This run uses the IHP SG13G2 PDK with a modified .lib file. The gates' delay, capacitance and power values were changed, so the results differ from those of the original IHP SG13G2. The other PDK files (.lef, .gds, wire RC) are unchanged.

$ cat src/rtl/instr_frame_assembler_pkg.sv
// Shared CPU front-end types: opcodes, legality/immediate decode, abort codes,
// FSM state encoding and accumulator control bundle.
package cpu_pkg;

  localparam int OPC_BITS = 3;

  typedef enum logic [OPC_BITS-1:0] {
    R_TYPE  = 3'd0,
    I_TYPE  = 3'd1,
    B_TYPE  = 3'd2,
    J_TYPE  = 3'd3,
    M_TYPE  = 3'd4,
    SYS_END = 3'd7
  } opcode_t;

  localparam logic [1:0] ERR_NONE        = 2'b00;
  localparam logic [1:0] ERR_ILLEGAL_OPC = 2'b01;
  localparam logic [1:0] ERR_TIMEOUT     = 2'b10;

  typedef enum logic [1:0] {
    S_INSTR = 2'd0,
    S_IMM   = 2'd1,
    S_HOLD  = 2'd2
  } fsm_state_t;

  typedef struct packed {
    logic clr;
    logic instr_shift;
    logic imm_shift;
  } accum_ctrl_t;

  function automatic logic is_legal_opc(input logic [OPC_BITS-1:0] opc);
    case (opcode_t'(opc))
      R_TYPE, I_TYPE, B_TYPE, J_TYPE, M_TYPE, SYS_END: return 1'b1;
      default: return 1'b0;
    endcase
  endfunction

  function automatic logic has_imm(input logic [OPC_BITS-1:0] opc);
    return (opcode_t'(opc) == I_TYPE) || (opcode_t'(opc) == M_TYPE);
  endfunction

endpackage

$ cat src/rtl/instr_frame_assembler_if.sv
// Serial-in / frame-out bus of the instruction frame assembler.
// master = the assembler itself, slave = fetch/decode environment.
interface instr_frame_assembler_if #(
  parameter int BYTE_W  = 8,
  parameter int INSTR_W = 16,
  parameter int IMM_W   = 16
);
  logic               in_valid;
  logic [BYTE_W-1:0]  in_data;
  logic               in_ready;
  logic               out_valid;
  logic               out_ready;
  logic [INSTR_W-1:0] out_instr;
  logic [IMM_W-1:0]   out_imm;
  logic               out_has_imm;
  logic               error;
  logic [1:0]         err_code;

  modport master (
    input  in_valid, in_data, out_ready,
    output in_ready, out_valid, out_instr, out_imm, out_has_imm, error, err_code
  );

  modport slave (
    output in_valid, in_data, out_ready,
    input  in_ready, out_valid, out_instr, out_imm, out_has_imm, error, err_code
  );
endinterface

$ cat src/rtl/instr_frame_assembler_byte_word_accum.sv
// Little-endian byte-to-word accumulator: beat n lands in slice n.
// last_beat flags (combinationally) that the beat being shifted completes the word.
module byte_word_accum #(
  parameter  int BYTE_W = 8,
  parameter  int WORD_W = 16,
  localparam int NB     = WORD_W / BYTE_W,
  localparam int CNT_W  = $clog2(NB + 1)
) (
  input  logic              clk,
  input  logic              rst,
  input  logic              clr,
  input  logic              shift_en,
  input  logic [BYTE_W-1:0] byte_in,
  output logic [WORD_W-1:0] word_out,
  output logic [CNT_W-1:0]  count,
  output logic              last_beat
);

  always_ff @(posedge clk) begin
    if (rst || clr) begin
      word_out <= '0;
      count    <= '0;
    end else if (shift_en) begin
      for (int i = 0; i < NB; i++)
        if (count == CNT_W'(i)) word_out[i*BYTE_W +: BYTE_W] <= byte_in;
      // saturate so a stray beat after completion cannot wrap into slice 0
      if (count != CNT_W'(NB)) count <= count + 1'b1;
    end
  end

  assign last_beat = shift_en && (count == CNT_W'(NB - 1));

endmodule

$ cat src/rtl/instr_frame_assembler.sv
// Assembles opcode-length instruction frames (+ optional immediate) from a byte stream.
// Optional inter-byte timeout abort: define INSTR_FRAME_TIMEOUT_EN.
module instr_frame_assembler
  import cpu_pkg::*;
#(
  parameter int BYTE_W      = 8,
  parameter int INSTR_W     = 16,
  parameter int IMM_W       = 16,
  parameter int OPC_W       = 3,
  parameter int TIMEOUT_CYC = 64
) (
  input logic clk,
  input logic rst,
  instr_frame_assembler_if.master bus
);

  localparam int IB   = INSTR_W / BYTE_W;
  localparam int MB   = IMM_W / BYTE_W;
  localparam int IC_W = $clog2(IB + 1);
  localparam int MC_W = $clog2(MB + 1);

  fsm_state_t   state;
  logic         in_ready_q, out_valid_q, has_imm_q, error_q;
  logic [1:0]   err_code_q;

  accum_ctrl_t         ctl;
  logic [INSTR_W-1:0]  instr_word, instr_next;
  logic [IMM_W-1:0]    imm_word;
  logic [IC_W-1:0]     instr_cnt;
  logic [MC_W-1:0]     imm_cnt;
  logic                instr_last, imm_last;
  logic [OPC_BITS-1:0] opc;
  logic                accept, handoff, illegal, tmo_abort;

  assign accept  = bus.in_valid & in_ready_q;
  assign handoff = (state == S_HOLD) & bus.out_ready;

  // Decode must see the byte being accepted this cycle, not last cycle's word.
  always_comb begin
    instr_next = instr_word;
    for (int i = 0; i < IB; i++)
      if (instr_cnt == IC_W'(i)) instr_next[i*BYTE_W +: BYTE_W] = bus.in_data;
  end

  assign opc     = instr_next[OPC_W-1:0];
  assign illegal = instr_last & ~is_legal_opc(opc);

  assign ctl.instr_shift = accept & (state == S_INSTR);
  assign ctl.imm_shift   = accept & (state == S_IMM);
  assign ctl.clr         = handoff | illegal | tmo_abort;

  byte_word_accum #(.BYTE_W(BYTE_W), .WORD_W(INSTR_W)) u_instr_acc (
    .clk      (clk),
    .rst      (rst),
    .clr      (ctl.clr),
    .shift_en (ctl.instr_shift),
    .byte_in  (bus.in_data),
    .word_out (instr_word),
    .count    (instr_cnt),
    .last_beat(instr_last)
  );

  byte_word_accum #(.BYTE_W(BYTE_W), .WORD_W(IMM_W)) u_imm_acc (
    .clk      (clk),
    .rst      (rst),
    .clr      (ctl.clr),
    .shift_en (ctl.imm_shift),
    .byte_in  (bus.in_data),
    .word_out (imm_word),
    .count    (imm_cnt),
    .last_beat(imm_last)
  );

`ifdef INSTR_FRAME_TIMEOUT_EN
  localparam int TC_W = $clog2(TIMEOUT_CYC + 1);
  logic [TC_W-1:0] tmo_cnt;
  logic            frame_busy;

  assign frame_busy = (state != S_HOLD) && ((instr_cnt != '0) || (imm_cnt != '0));
  // abort on the edge that completes TIMEOUT_CYC idle cycles after the last byte
  assign tmo_abort  = frame_busy && !accept && (tmo_cnt == TC_W'(TIMEOUT_CYC - 1));

  always_ff @(posedge clk) begin
    if (rst || accept || !frame_busy || tmo_abort) tmo_cnt <= '0;
    else                                           tmo_cnt <= tmo_cnt + 1'b1;
  end
`else
  logic unused_sink;
  assign tmo_abort   = 1'b0;
  assign unused_sink = ^{imm_cnt, 32'(TIMEOUT_CYC)};
`endif

  always_ff @(posedge clk) begin
    if (rst) begin
      state       <= S_INSTR;
      in_ready_q  <= 1'b1;
      out_valid_q <= 1'b0;
      has_imm_q   <= 1'b0;
      error_q     <= 1'b0;
      err_code_q  <= ERR_NONE;
    end else begin
      error_q    <= 1'b0;
      err_code_q <= ERR_NONE;
      case (state)
        S_INSTR: if (instr_last) begin
          if (illegal) begin
            error_q    <= 1'b1;
            err_code_q <= ERR_ILLEGAL_OPC;
          end else if (has_imm(opc)) begin
            state <= S_IMM;
          end else begin
            state       <= S_HOLD;
            in_ready_q  <= 1'b0;
            out_valid_q <= 1'b1;
            has_imm_q   <= 1'b0;
          end
        end
        S_IMM: if (imm_last) begin
          state       <= S_HOLD;
          in_ready_q  <= 1'b0;
          out_valid_q <= 1'b1;
          has_imm_q   <= 1'b1;
        end
        S_HOLD: if (bus.out_ready) begin
          state       <= S_INSTR;
          in_ready_q  <= 1'b1;
          out_valid_q <= 1'b0;
          has_imm_q   <= 1'b0;
        end
        default: state <= S_INSTR;
      endcase
      if (tmo_abort) begin
        state      <= S_INSTR;
        in_ready_q <= 1'b1;
        error_q    <= 1'b1;
        err_code_q <= ERR_TIMEOUT;
      end
    end
  end

  assign bus.in_ready    = in_ready_q;
  assign bus.out_valid   = out_valid_q;
  assign bus.out_instr   = instr_word;
  assign bus.out_imm     = has_imm_q ? imm_word : '0;
  assign bus.out_has_imm = has_imm_q;
  assign bus.error       = error_q;
  assign bus.err_code    = err_code_q;

endmodule

$ cat src/flat_wrapper.sv
// flat-port wrapper written by rule: the top's interface ports become plain ports
module instr_frame_assembler_flat import cpu_pkg::*;
#(
  parameter int BYTE_W      = 8,
  parameter int INSTR_W     = 16,
  parameter int IMM_W       = 16,
  parameter int OPC_W       = 3,
  parameter int TIMEOUT_CYC = 64
)
  (clk, rst, bus_in_valid, bus_in_data, bus_out_ready, bus_in_ready, bus_out_valid, bus_out_instr, bus_out_imm, bus_out_has_imm, bus_error, bus_err_code);
  instr_frame_assembler_if #(.BYTE_W(BYTE_W), .INSTR_W(INSTR_W), .IMM_W(IMM_W)) bus_i ();
  input logic clk;
  input logic rst;
  input wire logic [$bits(bus_i.in_valid)-1:0] bus_in_valid;
  input wire logic [$bits(bus_i.in_data)-1:0] bus_in_data;
  input wire logic [$bits(bus_i.out_ready)-1:0] bus_out_ready;
  output wire logic [$bits(bus_i.in_ready)-1:0] bus_in_ready;
  output wire logic [$bits(bus_i.out_valid)-1:0] bus_out_valid;
  output wire logic [$bits(bus_i.out_instr)-1:0] bus_out_instr;
  output wire logic [$bits(bus_i.out_imm)-1:0] bus_out_imm;
  output wire logic [$bits(bus_i.out_has_imm)-1:0] bus_out_has_imm;
  output wire logic [$bits(bus_i.error)-1:0] bus_error;
  output wire logic [$bits(bus_i.err_code)-1:0] bus_err_code;
  assign bus_i.in_valid = bus_in_valid;
  assign bus_i.in_data = bus_in_data;
  assign bus_i.out_ready = bus_out_ready;
  assign bus_in_ready = bus_i.in_ready;
  assign bus_out_valid = bus_i.out_valid;
  assign bus_out_instr = bus_i.out_instr;
  assign bus_out_imm = bus_i.out_imm;
  assign bus_out_has_imm = bus_i.out_has_imm;
  assign bus_error = bus_i.error;
  assign bus_err_code = bus_i.err_code;
  instr_frame_assembler #(.BYTE_W(BYTE_W), .INSTR_W(INSTR_W), .IMM_W(IMM_W), .OPC_W(OPC_W), .TIMEOUT_CYC(TIMEOUT_CYC)) u_core (.clk(clk), .rst(rst), .bus(bus_i));
endmodule
$ cat config.mk
export PLATFORM = ihp-sg13g2
export DESIGN_NAME = instr_frame_assembler_flat
export DESIGN_NICKNAME = d
export VERILOG_FILES = /design/src/rtl/instr_frame_assembler_pkg.sv /design/src/rtl/instr_frame_assembler_if.sv /design/src/rtl/instr_frame_assembler_byte_word_accum.sv /design/src/rtl/instr_frame_assembler.sv /design/src/flat_wrapper.sv
export SDC_FILE = /design/constraint.sdc
export NUM_CORES = 1
export LEC_CHECK = 0
export BUFFER_PORTS_ARGS = -buffer_cell sg13g2_buf_2
export CAP_MARGIN = 10
export CORE_MARGIN = 24
export CORE_UTILIZATION = 50
export DETAILED_ROUTE_END_ITERATION = 10
export LIB_FILES = /design/modified/sg13g2_stdcell_typ_1p20V_25C.lib
export PLACE_DENSITY = 0.76
export REMOVE_ABC_BUFFERS = 1
export SLEW_MARGIN = 15
export SYNTH_ARGS = -nofsm -noshare
export SYNTH_HDL_FRONTEND = slang
export SYNTH_SLANG_ARGS = --single-unit
$ cat constraint.sdc
create_clock -name clk -period 2.6 [get_ports clk]
set_input_delay 0.26 -clock clk [delete_from_list [all_inputs] [get_ports clk]]
set_output_delay 0.26 -clock clk [all_outputs]
set_load 0.05 [all_outputs]
$ cat ihp-sg13g2_excerpts/config.mk
# From ihp-sg13g2/config.mk (excerpt)
# The design's config.mk overrides what is set with ?=.
export DONT_USE_CELLS += \
sg13g2_lgcp_1 \
sg13g2_sighold \
sg13g2_slgcp_1 \
sg13g2_dfrbp_2
export MIN_ROUTING_LAYER    ?= Metal2
export MAX_ROUTING_LAYER    ?= Metal5
$ cat ihp-sg13g2_excerpts/tech.lef
# From ihp-sg13g2/lef/sg13g2_tech.lef (excerpt)
LAYER Metal1
  TYPE ROUTING ;
  DIRECTION HORIZONTAL ;
  PITCH 0.42 ;
  WIDTH 0.16 ;
END Metal1
LAYER Metal2
  TYPE ROUTING ;
  DIRECTION VERTICAL ;
  PITCH 0.48 ;
  WIDTH 0.20 ;
END Metal2
LAYER Metal3
  TYPE ROUTING ;
  DIRECTION HORIZONTAL ;
  PITCH 0.42 ;
  WIDTH 0.20 ;
END Metal3
LAYER Metal4
  TYPE ROUTING ;
  DIRECTION VERTICAL ;
  PITCH 0.48 ;
  WIDTH 0.20 ;
END Metal4
LAYER Metal5
  TYPE ROUTING ;
  DIRECTION HORIZONTAL ;
  PITCH 0.42 ;
  WIDTH 0.20 ;
END Metal5
# From ihp-sg13g2/lef/sg13g2_stdcell.lef (excerpt)
SITE CoreSite
  CLASS CORE ;
  SIZE 0.48 BY 3.78 ;
END CoreSite
$ cat ihp-sg13g2_excerpts/setRC.tcl
# From ihp-sg13g2/setRC.tcl (excerpt)
# Resistance in kohm and capacitance in pF, per um of wire. Final timing uses extracted values instead.
set_layer_rc -layer Metal2 -resistance 2.53519E-03 -capacitance 1.69121E-04
set_layer_rc -layer Metal3 -resistance 1.54329E-03 -capacitance 1.82832E-04
set_layer_rc -layer Metal4 -resistance 6.31424E-04 -capacitance 1.66454E-04
set_layer_rc -layer Metal5 -resistance 6.84051E-04 -capacitance 8.57431E-05
set_wire_rc -signal -resistance 2.07259E-03 -capacitance 1.73072E-04
set_wire_rc -clock -resistance 2.48603E-03 -capacitance 1.44812E-04
$ cat ihp-sg13g2_excerpts/modified/cells.lib
/* modified .lib (not the original values) */
/* An excerpt, not the whole library; the values are the modified ones that the flow read. It holds,
   for a selection of cell families, the type with the most instances after synthesis of run 1. Some
   cells of the worst setup path after layout of run 1 are included. Some of that path's arcs have
   their delay table, with only the index points near the path's slews and loads. Further tables are
   examples, with their first few index points only. Everything else is left out. */
/* /design/modified/sg13g2_stdcell_typ_1p20V_25C.lib (modified) */
library (sg13g2_stdcell_typ_1p20V_25C) {
  delay_model : table_lookup;
  capacitive_load_unit (1,pf);
  leakage_power_unit : "1pW";
  time_unit : "1ns";
  voltage_unit : "1V";
  nom_voltage : 1.2;
  power_lut_template (POWER_7x7ds1) {
    variable_1 : input_transition_time;
    variable_2 : total_output_net_capacitance;
  }
  lu_table_template (TIMING_DELAY_7x7ds1) {
    variable_1 : input_net_transition;
    variable_2 : total_output_net_capacitance;
  }
  power_lut_template (passive_POWER_7x1ds1) {
    variable_1 : input_transition_time;
  }
  cell (sg13g2_a21oi_1) {
    area : 9.072;
    cell_leakage_power : 159.123;
    pin (Y) {
      direction : "output";
      function : "!((A1*A2)+B1)";
      timing () {
        related_pin : "A1";
        timing_sense : negative_unate;
        timing_type : combinational;
        cell_rise (TIMING_DELAY_7x7ds1) {
          index_1 ("0.0186, 0.0966");
          index_2 ("0.001, 0.0234, 0.039");
          values ( \
            "0.0637979, 0.243036, 0.365481", \
            "0.098801, 0.28718, 0.410202" \
          );
        }
      }
      internal_power () {
        related_pin : "B1";
        rise_power (POWER_7x7ds1) {
          index_1 ("0.0186, 0.0966");
          index_2 ("0.001, 0.0234");
          values ( \
            "0.00244731, 0.00293559", \
            "0.00238244, 0.00266401" \
          );
        }
      }
    }
    pin (A1) {
      direction : "input";
      capacitance : 0.00331531;
    }
    pin (A2) {
      direction : "input";
      capacitance : 0.00335444;
    }
    pin (B1) {
      direction : "input";
      capacitance : 0.00316612;
    }
  }
  cell (sg13g2_and2_1) {
    area : 9.072;
    cell_leakage_power : 264.211;
    pin (X) {
      direction : "output";
      function : "(A*B)";
      timing () {
        related_pin : "B";
        timing_sense : positive_unate;
        timing_type : combinational;
        cell_rise (TIMING_DELAY_7x7ds1) {
          index_1 ("0.174, 0.3294");
          index_2 ("0.001, 0.0234, 0.039");
          values ( \
            "0.120403, 0.189816, 0.232645", \
            "0.150199, 0.222086, 0.264838" \
          );
        }
      }
    }
    pin (A) {
      direction : "input";
      capacitance : 0.00305107;
    }
    pin (B) {
      direction : "input";
      capacitance : 0.00304334;
    }
  }
  cell (sg13g2_buf_1) {
    area : 7.2576;
    cell_leakage_power : 110.317;
    pin (X) {
      direction : "output";
      function : "A";
      timing () {
        related_pin : "A";
        timing_sense : positive_unate;
        timing_type : combinational;
        cell_rise (TIMING_DELAY_7x7ds1) {
          index_1 ("0.0186, 0.0966, 0.174, 0.3294");
          index_2 ("0.0234, 0.039");
          values ( \
            "0.172973, 0.238337", \
            "0.223842, 0.289312", \
            "0.256168, 0.321515", \
            "0.304056, 0.369279" \
          );
        }
      }
    }
    pin (A) {
      direction : "input";
      capacitance : 0.00251236;
    }
  }
  cell (sg13g2_buf_2) {
    area : 9.072;
    pin (X) {
      direction : "output";
      function : "A";
      timing () {
        related_pin : "A";
        timing_sense : positive_unate;
        timing_type : combinational;
        cell_rise (TIMING_DELAY_7x7ds1) {
          index_1 ("0.0186, 0.0966");
          index_2 ("0.001, 0.0468, 0.078");
          values ( \
            "0.0841024, 0.189303, 0.254951", \
            "0.140263, 0.247085, 0.31266" \
          );
        }
      }
    }
    pin (A) {
      direction : "input";
      capacitance : 0.00290738;
    }
  }
  cell (sg13g2_dfrbpq_1) {
    area : 48.9888;
    cell_leakage_power : 719.828;
    pin (Q) {
      direction : "output";
      function : "IQ";
      timing () {
        related_pin : "CLK";
        timing_sense : non_unate;
        timing_type : rising_edge;
        cell_rise (TIMING_DELAY_7x7ds1) {
          index_1 ("0.0186, 0.0966, 0.174");
          index_2 ("0.001, 0.0234");
          values ( \
            "0.139118, 0.197185", \
            "0.172556, 0.231135", \
            "0.195401, 0.253873" \
          );
        }
      }
    }
    pin (CLK) {
      direction : "input";
      capacitance : 0.00335131;
      internal_power () {
        rise_power (passive_POWER_7x1ds1) {
          index_1 ("0.0186, 0.0966");
          values ( \
            "0.0122619, 0.0118332" \
          );
        }
      }
    }
    pin (D) {
      direction : "input";
      capacitance : 0.00171774;
    }
    pin (RESET_B) {
      direction : "input";
      capacitance : 0.00615486;
    }
    ff (IQ,IQN) {
      clear : "RESET_B'";
      clocked_on : "CLK";
      next_state : "D";
    }
  }
  cell (sg13g2_inv_1) {
    area : 5.4432;
    cell_leakage_power : 72.4537;
    pin (Y) {
      direction : "output";
      function : "!(A)";
      timing () {
        related_pin : "A";
        timing_sense : negative_unate;
        timing_type : combinational;
        cell_rise (TIMING_DELAY_7x7ds1) {
          index_1 ("0.0186, 0.0966");
          index_2 ("0.001, 0.0234");
          values ( \
            "0.0166574, 0.0687665", \
            "0.0322651, 0.103177" \
          );
        }
      }
    }
    pin (A) {
      direction : "input";
      capacitance : 0.00312552;
    }
  }
  cell (sg13g2_mux2_1) {
    area : 18.144;
    cell_leakage_power : 293.143;
    pin (X) {
      direction : "output";
      function : "(!S*A0)+(S*A1)";
      timing () {
        related_pin : "A0";
        timing_sense : positive_unate;
        timing_type : combinational;
        cell_rise (TIMING_DELAY_7x7ds1) {
          index_1 ("0.0186, 0.0966, 0.174");
          index_2 ("0.001, 0.0234, 0.039");
          values ( \
            "0.0902045, 0.170837, 0.221519", \
            "0.130753, 0.211765, 0.262558", \
            "0.158346, 0.240378, 0.291334" \
          );
        }
      }
    }
    pin (A0) {
      direction : "input";
      capacitance : 0.00378155;
    }
    pin (A1) {
      direction : "input";
      capacitance : 0.00392307;
    }
    pin (S) {
      direction : "input";
      capacitance : 0.00686842;
    }
  }
  cell (sg13g2_nand2_1) {
    area : 7.2576;
    cell_leakage_power : 85.3079;
    pin (Y) {
      direction : "output";
      function : "!(A*B)";
      timing () {
        related_pin : "A";
        timing_sense : negative_unate;
        timing_type : combinational;
        cell_rise (TIMING_DELAY_7x7ds1) {
          index_1 ("0.0186, 0.0966, 0.174");
          index_2 ("0.001, 0.0234");
          values ( \
            "0.0211277, 0.0807801", \
            "0.0406462, 0.120447", \
            "0.0503867, 0.151876" \
          );
        }
      }
      internal_power () {
        related_pin : "B";
        rise_power (POWER_7x7ds1) {
          index_1 ("0.0186, 0.0966, 0.174");
          index_2 ("0.001, 0.0234, 0.039");
          values ( \
            "0.00272377, 0.00292979, 0.00289532", \
            "0.00251076, 0.00273971, 0.00274696", \
            "0.00267321, 0.0026536, 0.00270541" \
          );
        }
      }
    }
    pin (A) {
      direction : "input";
      capacitance : 0.00438661;
    }
    pin (B) {
      direction : "input";
      capacitance : 0.00452674;
    }
  }
  cell (sg13g2_nor2b_1) {
    area : 9.072;
    cell_leakage_power : 191.479;
    pin (Y) {
      direction : "output";
      function : "!(A+!B_N)";
      timing () {
        related_pin : "A";
        timing_sense : negative_unate;
        timing_type : combinational;
        cell_rise (TIMING_DELAY_7x7ds1) {
          index_1 ("0.0186, 0.0966");
          index_2 ("0.001, 0.0234, 0.039");
          values ( \
            "0.0300237, 0.142875, 0.219518", \
            "0.049516, 0.172856, 0.249597" \
          );
        }
      }
    }
    pin (A) {
      direction : "input";
      capacitance : 0.00353741;
    }
    pin (B_N) {
      direction : "input";
      capacitance : 0.00274178;
    }
  }
  cell (sg13g2_o21ai_1) {
    area : 9.072;
    cell_leakage_power : 222.886;
    pin (Y) {
      direction : "output";
      function : "!((A1+A2)*B1)";
      timing () {
        related_pin : "A1";
        timing_sense : negative_unate;
        timing_type : combinational;
        cell_rise (TIMING_DELAY_7x7ds1) {
          index_1 ("0.0186, 0.0966, 0.174");
          index_2 ("0.001, 0.0234, 0.039");
          values ( \
            "0.0942465, 0.315314, 0.466687", \
            "0.134441, 0.361005, 0.512778", \
            "0.160576, 0.400109, 0.552437" \
          );
        }
      }
    }
    pin (A1) {
      direction : "input";
      capacitance : 0.00455159;
    }
    pin (A2) {
      direction : "input";
      capacitance : 0.00450981;
    }
    pin (B1) {
      direction : "input";
      capacitance : 0.004333;
    }
  }
  cell (sg13g2_or2_1) {
    area : 9.072;
    cell_leakage_power : 228.641;
    pin (X) {
      direction : "output";
      function : "(A+B)";
      timing () {
        related_pin : "A";
        timing_sense : positive_unate;
        timing_type : combinational;
        cell_rise (TIMING_DELAY_7x7ds1) {
          index_1 ("0.0186, 0.0966, 0.174");
          index_2 ("0.001, 0.0234");
          values ( \
            "0.0845501, 0.183511", \
            "0.140296, 0.240042", \
            "0.176245, 0.277296" \
          );
        }
      }
    }
    pin (A) {
      direction : "input";
      capacitance : 0.00274031;
    }
    pin (B) {
      direction : "input";
      capacitance : 0.0025498;
    }
  }
  cell (sg13g2_tiehi) {
    area : 7.2576;
    cell_leakage_power : 95.2284;
    pin (L_HI) {
      direction : "output";
      function : "1";
    }
  }
  cell (sg13g2_xnor2_1) {
    area : 14.5152;
    cell_leakage_power : 412.906;
    pin (Y) {
      direction : "output";
      function : "!(A^B)";
      timing () {
        related_pin : "A";
        timing_sense : non_unate;
        timing_type : combinational;
        cell_rise (TIMING_DELAY_7x7ds1) {
          index_1 ("0.0186, 0.0966");
          index_2 ("0.001, 0.0234");
          values ( \
            "0.0728908, 0.249796", \
            "0.109797, 0.292901" \
          );
        }
      }
    }
    pin (A) {
      direction : "input";
      capacitance : 0.00567801;
    }
    pin (B) {
      direction : "input";
      capacitance : 0.00513919;
    }
  }
}
# results with the modified .lib
# Word level (Yosys, flattened, before mapping)
# Cells that the tools add are included.
# classes
n_bitwise	9
n_eq_ne	16
n_reduce_logical	19
n_addsub	2
n_mux	24
# ops
op	count
16-bit two-way mux	1
1-bit two-way mux	13
2-bit AND reduction	6
2-bit two-way mux	5
2-bit != test, second input constant	5
1-bit case mux with 3 select lines	3
2-bit by 1-bit equality test with 1-bit output, second input constant	3
3-bit by 2-bit equality test with 1-bit output, second input constant	2
3-bit equality test, second input constant	2
2-bit logical NOT	3
2-bit case mux with 3 select lines	1
6-bit AND reduction	1
6-bit OR reduction	1
1-bit AND	5
2-bit by 1-bit adder with 2-bit output, second input constant	2
2-bit by 1-bit != test with 1-bit output, second input constant	2
4-bit AND reduction	1
3-bit by 1-bit equality test with 1-bit output, second input constant	1
3-bit logical NOT	1
3-bit two-way mux	1
1-bit inverter	3
3-bit nonzero test	1
3-bit OR reduction	1
2-bit equality test, second input constant	1
other kinds (3)	5
# word_totals
wordCells	83
register_bits	44

# Depth between registers and ports, before layout
# Gate-level depths: netlist of run 1.
# logic_depth
word_depth	10
depth_mapped	6
depth_no_buf	5

# Modules after synthesis
# A second synthesis of run 1 with hierarchy kept.
# hier_totals
hier_cells	244
area_unflattened_um2	4153.1
# modules_own_cells
mod	cells_per_inst	instances	seq_area_each_um2	area_each_um2
byte_word_accum	84	2	881.8	1589.4
instr_frame_assembler	76	1	293.9	974.3

# Worst setup path before layout of run 1
# OpenSTA, ideal clock, no wires.
# synth_timing
kind	flip-flop to flip-flop
start	register u_core.in_ready_q (netlist: u_core.bus.in_ready)
end	register u_core.u_imm_acc.count[0]
required_time_ns	2.464
path_slack_ns	1.033
synth_period_minus_slack_ns	1.567
arrival_time_ns	1.431
path_stages_with_launch	7
path_buffers	1
cell_sequence	dfrbpq_1 > nand2_2 > nor4_2 > nand4_1 > nand2b_2 > buf_8 > a21oi_1
# synth_between
elab_chain_len	6
# synth_lines
element	line	rtl
from (decl)	instr_frame_assembler.sv:23	logic in_ready_q, out_valid_q, has_imm_q, error_q;
from (signal assigned)	instr_frame_assembler.sv:96	in_ready_q <= 1'b1;
from (signal assigned)	instr_frame_assembler.sv:113	in_ready_q <= 1'b0;
from (signal assigned)	instr_frame_assembler.sv:120	in_ready_q <= 1'b0;
1-bit AND (*)	instr_frame_assembler.sv:35	assign accept = bus.in_valid & in_ready_q;
1-bit AND	instr_frame_assembler.sv:48	assign ctl.instr_shift = accept & (state == S_INSTR);
1-bit logical AND	instr_frame_assembler_byte_word_accum.sv:31	assign last_beat = shift_en && (count == CNT_W'(NB - 1));
1-bit AND	instr_frame_assembler.sv:46	assign illegal = instr_last & ~is_legal_opc(opc);
1-bit OR	instr_frame_assembler.sv:50	assign ctl.clr = handoff | illegal | tmo_abort;
1-bit logical OR	instr_frame_assembler_byte_word_accum.sv:20	if (rst || clr) begin
to (signal assigned)	instr_frame_assembler_byte_word_accum.sv:27	if (count != CNT_W'(NB)) count <= count + 1'b1;
to (decl)	instr_frame_assembler_byte_word_accum.sv:15	output logic [CNT_W-1:0] count,
# Every way passes the cells marked *; elsewhere a longest branch is shown, timed or not.
# A chain may end at the register's enable or synchronous reset.

# Worst setup path in the final report of run 1
# layout_timing
start	register u_core.has_imm_q (netlist: u_core.bus.out_has_imm)
end	output bus_out_imm[11]
# layout_between
elab_chain_len	1
# layout_lines
element	line	rtl
from (decl)	instr_frame_assembler.sv:23	
from (signal assigned)	instr_frame_assembler.sv:98	has_imm_q <= 1'b0;
from (signal assigned)	instr_frame_assembler.sv:115	has_imm_q <= 1'b0;
from (signal assigned)	instr_frame_assembler.sv:122	has_imm_q <= 1'b1;
16-bit two-way mux	instr_frame_assembler.sv:144	assign bus.out_imm = has_imm_q ? imm_word : '0;
to (decl)	flat_wrapper.sv:20	output wire logic [$bits(bus_i.out_imm)-1:0] bus_out_imm;
# Every way passes these cells.

# Cells and area after synthesis of run 1, for the excerpt's cell types
# synth_cell_usage
cell	count	total_area_um2
nand2_1	53	384.7
dfrbpq_1	42	2057.5
a21oi_1	28	254.0
and2_1	19	172.4
nor2b_1	11	99.8
mux2_1	8	145.2
buf_1	8	58.1
o21ai_1	5	45.4
inv_1	5	27.2
xnor2_1	4	58.1
or2_1	2	18.1
tiehi	1	7.3
other types (17)	34	422.8
total	220	3750.4

# Cell delays on the worst setup path of the routed design of run 1
# Loads are pin plus wire capacitance. Wire resistance can move a delay away from a plain table lookup.
# layout_path_start
kind	flip-flop to output port
launch_clk_at_ns	0.3697
# layout_arcs
cell	pins	edges	input_wire_delay_ns	in_slew_ns	load_cap_pF	cell_delay_ns
dfrbpq_1	CLK -> Q	rise -> rise	0.0000	0.0670	0.0206	0.2107
buf_1	A -> X	rise -> rise	0.0003	0.0808	0.0275	0.2306
buf_1	A -> X	rise -> rise	0.0003	0.1771	0.0325	0.2950
and2_1	B -> X	rise -> rise	0.0006	0.2081	0.0039	0.1358
buf_2	A -> X	rise -> rise	0.0000	0.0331	0.0554	0.2172
# layout_path_end
arrival_time_ns	1.4614
required_time_ns	2.3400
path_slack_ns	0.8786

# results with the modified .lib
==> results of run 1 <==
[layout by cell type (no fill, tap or decap)]
master    count
nand2_1      53
nor4_1        2
or2_1         2
nor2b_1      11
nand3_1       1
nor4_2        2
tiehi        42
nand3b_1      1
and2_1       19
nand4_1       2
buf_1        13
nand2_2       1
a21oi_2       3
buf_4         9
nand2b_2      1
and4_1        1
inv_1        11
or3_1         1
mux2_1        8
o21ai_1       5
nor3_1        1
tielo         1
a21oi_1      28
xnor2_1       4
a21o_1        2
a221oi_1      1
nor2_1        5
nand2b_1      6
dfrbpq_1     42
buf_2        48
[area by class of cell]
type                       count  area share (%)
clock inverter                 6          0.7081
multi-input combinational    160           33.01
clock buffer                   9           2.832
timing repair buffer          61           11.49
tie                           43           6.766
sequential                    42           44.61
inverter                       5          0.5901
[cell families (layout without fill, tap and decap cells)]
group / Yosys count / after routing
AO/OA/AOI/OAI: 39 / 39
XOR/XNOR: 4 / 4
buffers and inverters: 16 / 81
flip-flops: 42 / 42
multiplexers: 8 / 8
other: 2 / 43
AND/OR/NAND/NOR: 109 / 109
[power groups by stage]
stage	Clock [W]	Combinational, W	Sequential, W
CTS	0.000323	0.000544	0.00117
detailed placement	0	0.000543	0.00119
finish	0.000317	0.000541	0.00117
floorplan	0	0.000299	0.00128
global placement	0	0.000535	0.00119
global route	0.000347	0.000589	0.00118
[registers in the layout, indices dropped and copies added (netlist names)]
name / cells
u_core.bus.err_code: 1
u_core.bus.in_ready: 1
u_core.bus.out_has_imm: 1
u_core.bus.out_valid: 1
u_core.state: 2
u_core.u_imm_acc.count: 2
u_core.u_imm_acc.word_out: 16
u_core.u_instr_acc.count: 2
u_core.u_instr_acc.word_out: 16
[routing by layer]
layer	vias to the layer above	wire length, microns	GRT usage, %
Metal2	709	4029	14.54
Metal1	916	-	-
Metal4	0	79	0
Metal3	28	2887	8.399
Metal5	-	0	0
[path summary, 6_finish.rpt]
check,from,to,cells after the start
max,u_core.bus.out_has_imm,bus_out_imm[11],4
max reg2reg,u_core.u_instr_acc.count[0],u_core.u_imm_acc.word_out[11],7
min,rst,u_core.bus.err_code[0],2
min reg2reg,u_core.bus.out_valid,u_core.bus.out_valid,2
[per-stage QoR]
stage                     std cells  cell area, sq um  setup slack [ns]  hold slack (ns)  total power, W
after floorplan                 250              3919             1.041           0.2807        0.001581
after global placement          311              4449            0.8334           0.2782        0.001726
after detailed placement        311              4449            0.8178           0.2841        0.001737
after CTS                       326              4612            0.8424          0.07782        0.002039
after global routing            326              4612            0.7224          0.07390        0.002118
final                           326              4612            0.8786          0.08993        0.002030
==> metrics, run 1 <==
switch share 28.03%; crit path max fanout 8; cell internal pwr about 0.0015 W; delay-heaviest family, CP buffers and inverters; WS Path Type register to output port; simple-gate portion of the synthesized area 24.96%; worst-skew pair later-pin latency 0.38 ns; RSZ-0062 raised after global routing false; largest net degree at the start of global routing 9; synth cell count leaders nand2_1 (53), dfrbpq_1 (42), a21oi_1 (28); compound-cell area share of the yosys netlist approximately 10%; share of layout cells above drive strength 1 between 10% and 20%; # diodes 0; period utilization 66.21%; Vias 1653; core area 7185 sq um; most common cell in the netlist nand2_1; power per cell area ~440 nW/um^2; Std-Cell Rows 22; critical path arrival 1.46 ns; post-CTS sizing 0; MaxCap Viol Count 0; clock sinks 42; CTS Buf Count 9; worst path required time 2.34 ns; H-tree depth 3; layout net count 334; Yosys warnings 1; Port Buf Inserts 48; largest family of logic cells by synthesized area simple AND/OR/NAND/NOR gates; Gate power share 26.6%; # setup viols final 0; Area contributors post-synth dfrbpq_1 (55%), nand2_1 (10%), a21oi_1 (6.8%); Post-CTS Hold Buffers 0; Clock Skew 0.008801 ns; max-fanout violation count 0; DP HPWL 5667 microns; clock-pin slew of the registers on the worst-case setup and hold paths 0.07 ns; Post-CTS Setup Inserts 0; Die Area 18120 sq um; Via-to-Cell Ratio approximately 5; Wirelength per Cell 21.46 microns; drt initial violations 114; R2R Setup Slk 0.98 ns; Final min period 1.721 ns; Distinct cells, synth 29; crit-path cells buf_1, buf_1, and2_1, buf_2; sequential element share of the synthesized area 54.86%; initial antenna violation count 0; Worst Max-Slew Pin Slew 0.3528 ns; Final ANT Viol Nets 0; routability cong. between 0.5 and 0.6; Tapcell Cnt 0; max frequency 0.5809 GHz; fillers 402; clock tree buffer depth 2; CTS Root Cell buf_4; FF+latch count, synth 42; slowest CP cell buf_1; multiplexer share of the synthesized area between 3 and 4%; post-synth top area cell dfrbpq_1; All-Layer GR Usage 5.559%; DR pass1 iterations 4; Remaining Overflow, GRT 0; Storage cell area a little over 2000 sq um; fin util 64.19%; Slew HR between 80% and 90%; multi-input logic area 1522 sq um; # IOs 50; Final Hold Viols 0; WL final 6996 microns; Startpoint Class register; P_leak 268.1 nW; most used cell, CP buf_1; Layout area overhead 22.98%; worst path bufs/invs 3; xor/xnor cell area share of the yosys netlist 1.548%; top_reg_cell synth dfrbpq_1; status completed; setup TNS 0 ns; first-pass GRT wire length 11010 microns; Setup crit end kind output port; mapped cell area 3750 sq um; Residual DRC 0; Slew Viols, Final 0; top-area cell type share of the netlist area 54.86%; CTS tree done; Synth Instances 220; slowest stage delay, CP approximately 0.30 ns; clock share of power 15.6%; vias in the first global route 1730; Mean Syn Cell Area 17.05 sq um; Net Switching ~0.00057 W; die height around 130 microns; HP Class input port to register; sequential power share 57.8%; Initial Util 52.20%; maximum VDD drop 4.274 mV; Die W 134.6 microns
(Power assumes the default switching activity.)
==> inputs of run 2 (changes only) <==
CORE_UTILIZATION = 49   (was 50)
PLACE_DENSITY = 0.77   (was 0.76)
clock period = 1.4 ns   (was 2.6 ns; I/O delays follow)
# results with the modified .lib
==> run 2 against run 1 <==
Clock-buffer cell count is the same. First-iteration DRC count grew 34%. Register-to-register slack lost 0.90 ns. Sequential share of layout area shrank 1.8 points. Cell count grew 3.1%. Sequential power grew 86%. Die area grew 1.3%. Cell area grew 4.6%.
==> metrics, run 2 (synthesis results as in run 1) <==
H-tree depth 3 (unchanged); R2R Setup Slk 0.08 ns (-0.90 ns); WL final 7381 microns (+5.5%); fin util 66.38% (+2.2 points); P_leak 267.2 nW (-0.31%); Std-Cell Rows 22 (unchanged); CTS Buf Count 9 (unchanged); initial antenna violation count 0 (unchanged); clock tree buffer depth 2 (unchanged); Layout area overhead 28.59%; layout net count 344 (+3.0%); Vias 1712 (+3.6%); Wirelength per Cell 21.97 microns (+2.4%); CTS tree done; All-Layer GR Usage 5.632% (+0.073 points); fillers 370 (-8.0%); Final min period about 1.3 ns; capturing point of the worst reg2reg path u_core.u_imm_acc.word_out[4]; largest net degree at the start of global routing 9 (unchanged); # setup viols final 0 (unchanged); Worst Max-Slew Pin Slew 0.3395 ns (-0.01333 ns); WHS 0.02231 ns (-0.06762 ns); Reg2Reg Depth 6 (-1); Port Buf Inserts 48 (unchanged); core area 7265 sq um (+1.1%); Hold Crit Depth 3 (+1); # diodes 0 (unchanged); drt initial violations 153 (+34%); crit path max fanout 8 (unchanged); DR pass1 iterations 4 (unchanged); Die Area 18360 sq um (+1.3%); maximum VDD drop 5.644 mV (+32%); HP Class input port to register; multi-input logic area 1540 sq um (+1.2%); Remaining Overflow, GRT 0 (unchanged); worst-skew pair later-pin latency 0.38 ns (about the same); Final ANT Viol Nets 0 (unchanged); Die W 135.5 microns (+0.65%); routability cong. 0.4820 (-5.4%); RSZ-0062 raised after global routing true; min-delay src bus_in_data[6]; CTS Root Cell buf_4; critical path arrival 1.19 ns (-0.27 ns); max frequency approximately 0.75 GHz; Slew HR 86.46% (+0.53 points); period utilization 95.00%; Via-to-Cell Ratio 5.095 (+0.49%); power per cell area 805.7 nW/um^2 (+83%); WS Path Type register to output port; Storage cell area 2065 sq um (+0.35%); worst path required time 1.26 ns (-1.08 ns); Final Hold Viols 0 (unchanged); first-pass GRT wire length 11160 microns (+1.4%); Residual DRC 0 (unchanged); clock-pin slew of the registers on the worst-case setup and hold paths 0.07 ns (about the same); Tapcell Cnt 0 (unchanged); max-fanout violation count 0 (unchanged); vias in the first global route 1750 (+1.2%); commonest non-fill, non-tap cells in the layout nand2_1 (53), buf_2 (52), tiehi (42); Startpoint Class register; clock sinks 42 (unchanged); reg2reg start u_core.bus.in_ready; DP HPWL 6003 microns (+5.9%); Slew Viols, Final 0 (unchanged); Initial Util 51.62% (-0.57 points); top flop regs u_core.u_imm_acc.word_out: 16 flops, u_core.u_instr_acc.word_out: 16 flops; # IOs 50 (unchanged); share of layout cells above drive strength 1 24.70% (+5.1 points); status completed; Clock Skew 0.004606 ns (-0.004195 ns); WHS Endpoint u_core.u_instr_acc.word_out[6]; Setup crit end kind output port; MaxCap Viol Count 0 (unchanged); commonest non-fill, non-tap cell in the layout nand2_1; die height 135.5 microns (+0.65%)
[run 2: cell count changes in the layout (fill, tap and decap cells not counted), moves of 2 or more]
cell,before,now
buf_8,0,5
buf_2,48,52
dfrbpq_1,42,38
dfrbpq_2,0,4
buf_1,13,11
buf_4,9,11
nand2b_1,6,4
nand2b_2,1,3
nor2b_1,11,9
nor2b_2,0,2
[run 2: repair_timing]
item / in CTS / in global routing
resized for setup: 0 / 12
endpoints found under the setup margin: 0 / 21
hold buffers: 1 / 0
setup buffers: 0 / 5
endpoints found under the hold margin: 3 / 0
[run 2: where the power goes]
group,internal (W),switching [W]
Sequential,0.00206,0.000118
Clock,0.000289,0.000305
Combinational,0.000446,0.000663
[run 2: how the worst max path moves through the flow]
stage	from	to	slack, ns	cells past startpoint
after detailed placement	bus_in_valid	u_core.u_imm_acc.word_out[1]	0.04	7
after global placement	bus_in_valid	u_core.u_imm_acc.word_out[1]	0.09	7
after floorplan	u_core.bus.in_ready	u_core.u_imm_acc.count[0]	-0.16	5
after CTS	u_core.bus.out_has_imm	bus_out_imm[3]	0.01	3
after global routing	u_core.bus.out_has_imm	bus_out_imm[12]	-0.04	3
final	u_core.bus.out_has_imm	bus_out_imm[3]	0.07	3
[run 2: area by class of cell]
cell class / count / area share [%]
Clock inverter: 6 / 0.6772
Clock buffer: 9 / 2.709
Sequential cell: 42 / 42.81
Timing Repair Buffer: 71 / 14.82
Tie cell: 43 / 6.471
Multi-Input combinational cell: 160 / 31.94
Inverter: 5 / 0.5643
[run 2: metal layers]
layer | global-route usage (%) | vias up | wire length (microns)
Metal1 | - | 946 | -
Metal2 | 15.09 | 740 | 4294
Metal3 | 8.247 | 26 | 3006
Metal4 | 0 | 0 | 80
Metal5 | 0 | - | 0
[run 2: critical path: stages (launching register included)]
cell,delay (ns)
dfrbpq_1,0.25
buf_4,0.23
and2_1,0.12
buf_4,0.21
[run 2: stage by stage]
stage	TNS, ns	setup WS, ns	instances	total power (W)	cell area, sq um
2_1_floorplan	-4.854	-0.1585	250	0.002937	3919
6_report	0	0.07002	336	0.003885	4823
3_5_place_dp	0	0.04398	315	0.003291	4560
3_3_place_gp	0	0.08541	315	0.003259	4560
4_1_cts	0	0.01142	331	0.003865	4739
5_1_grt	-0.2530	-0.03966	336	0.004060	4823
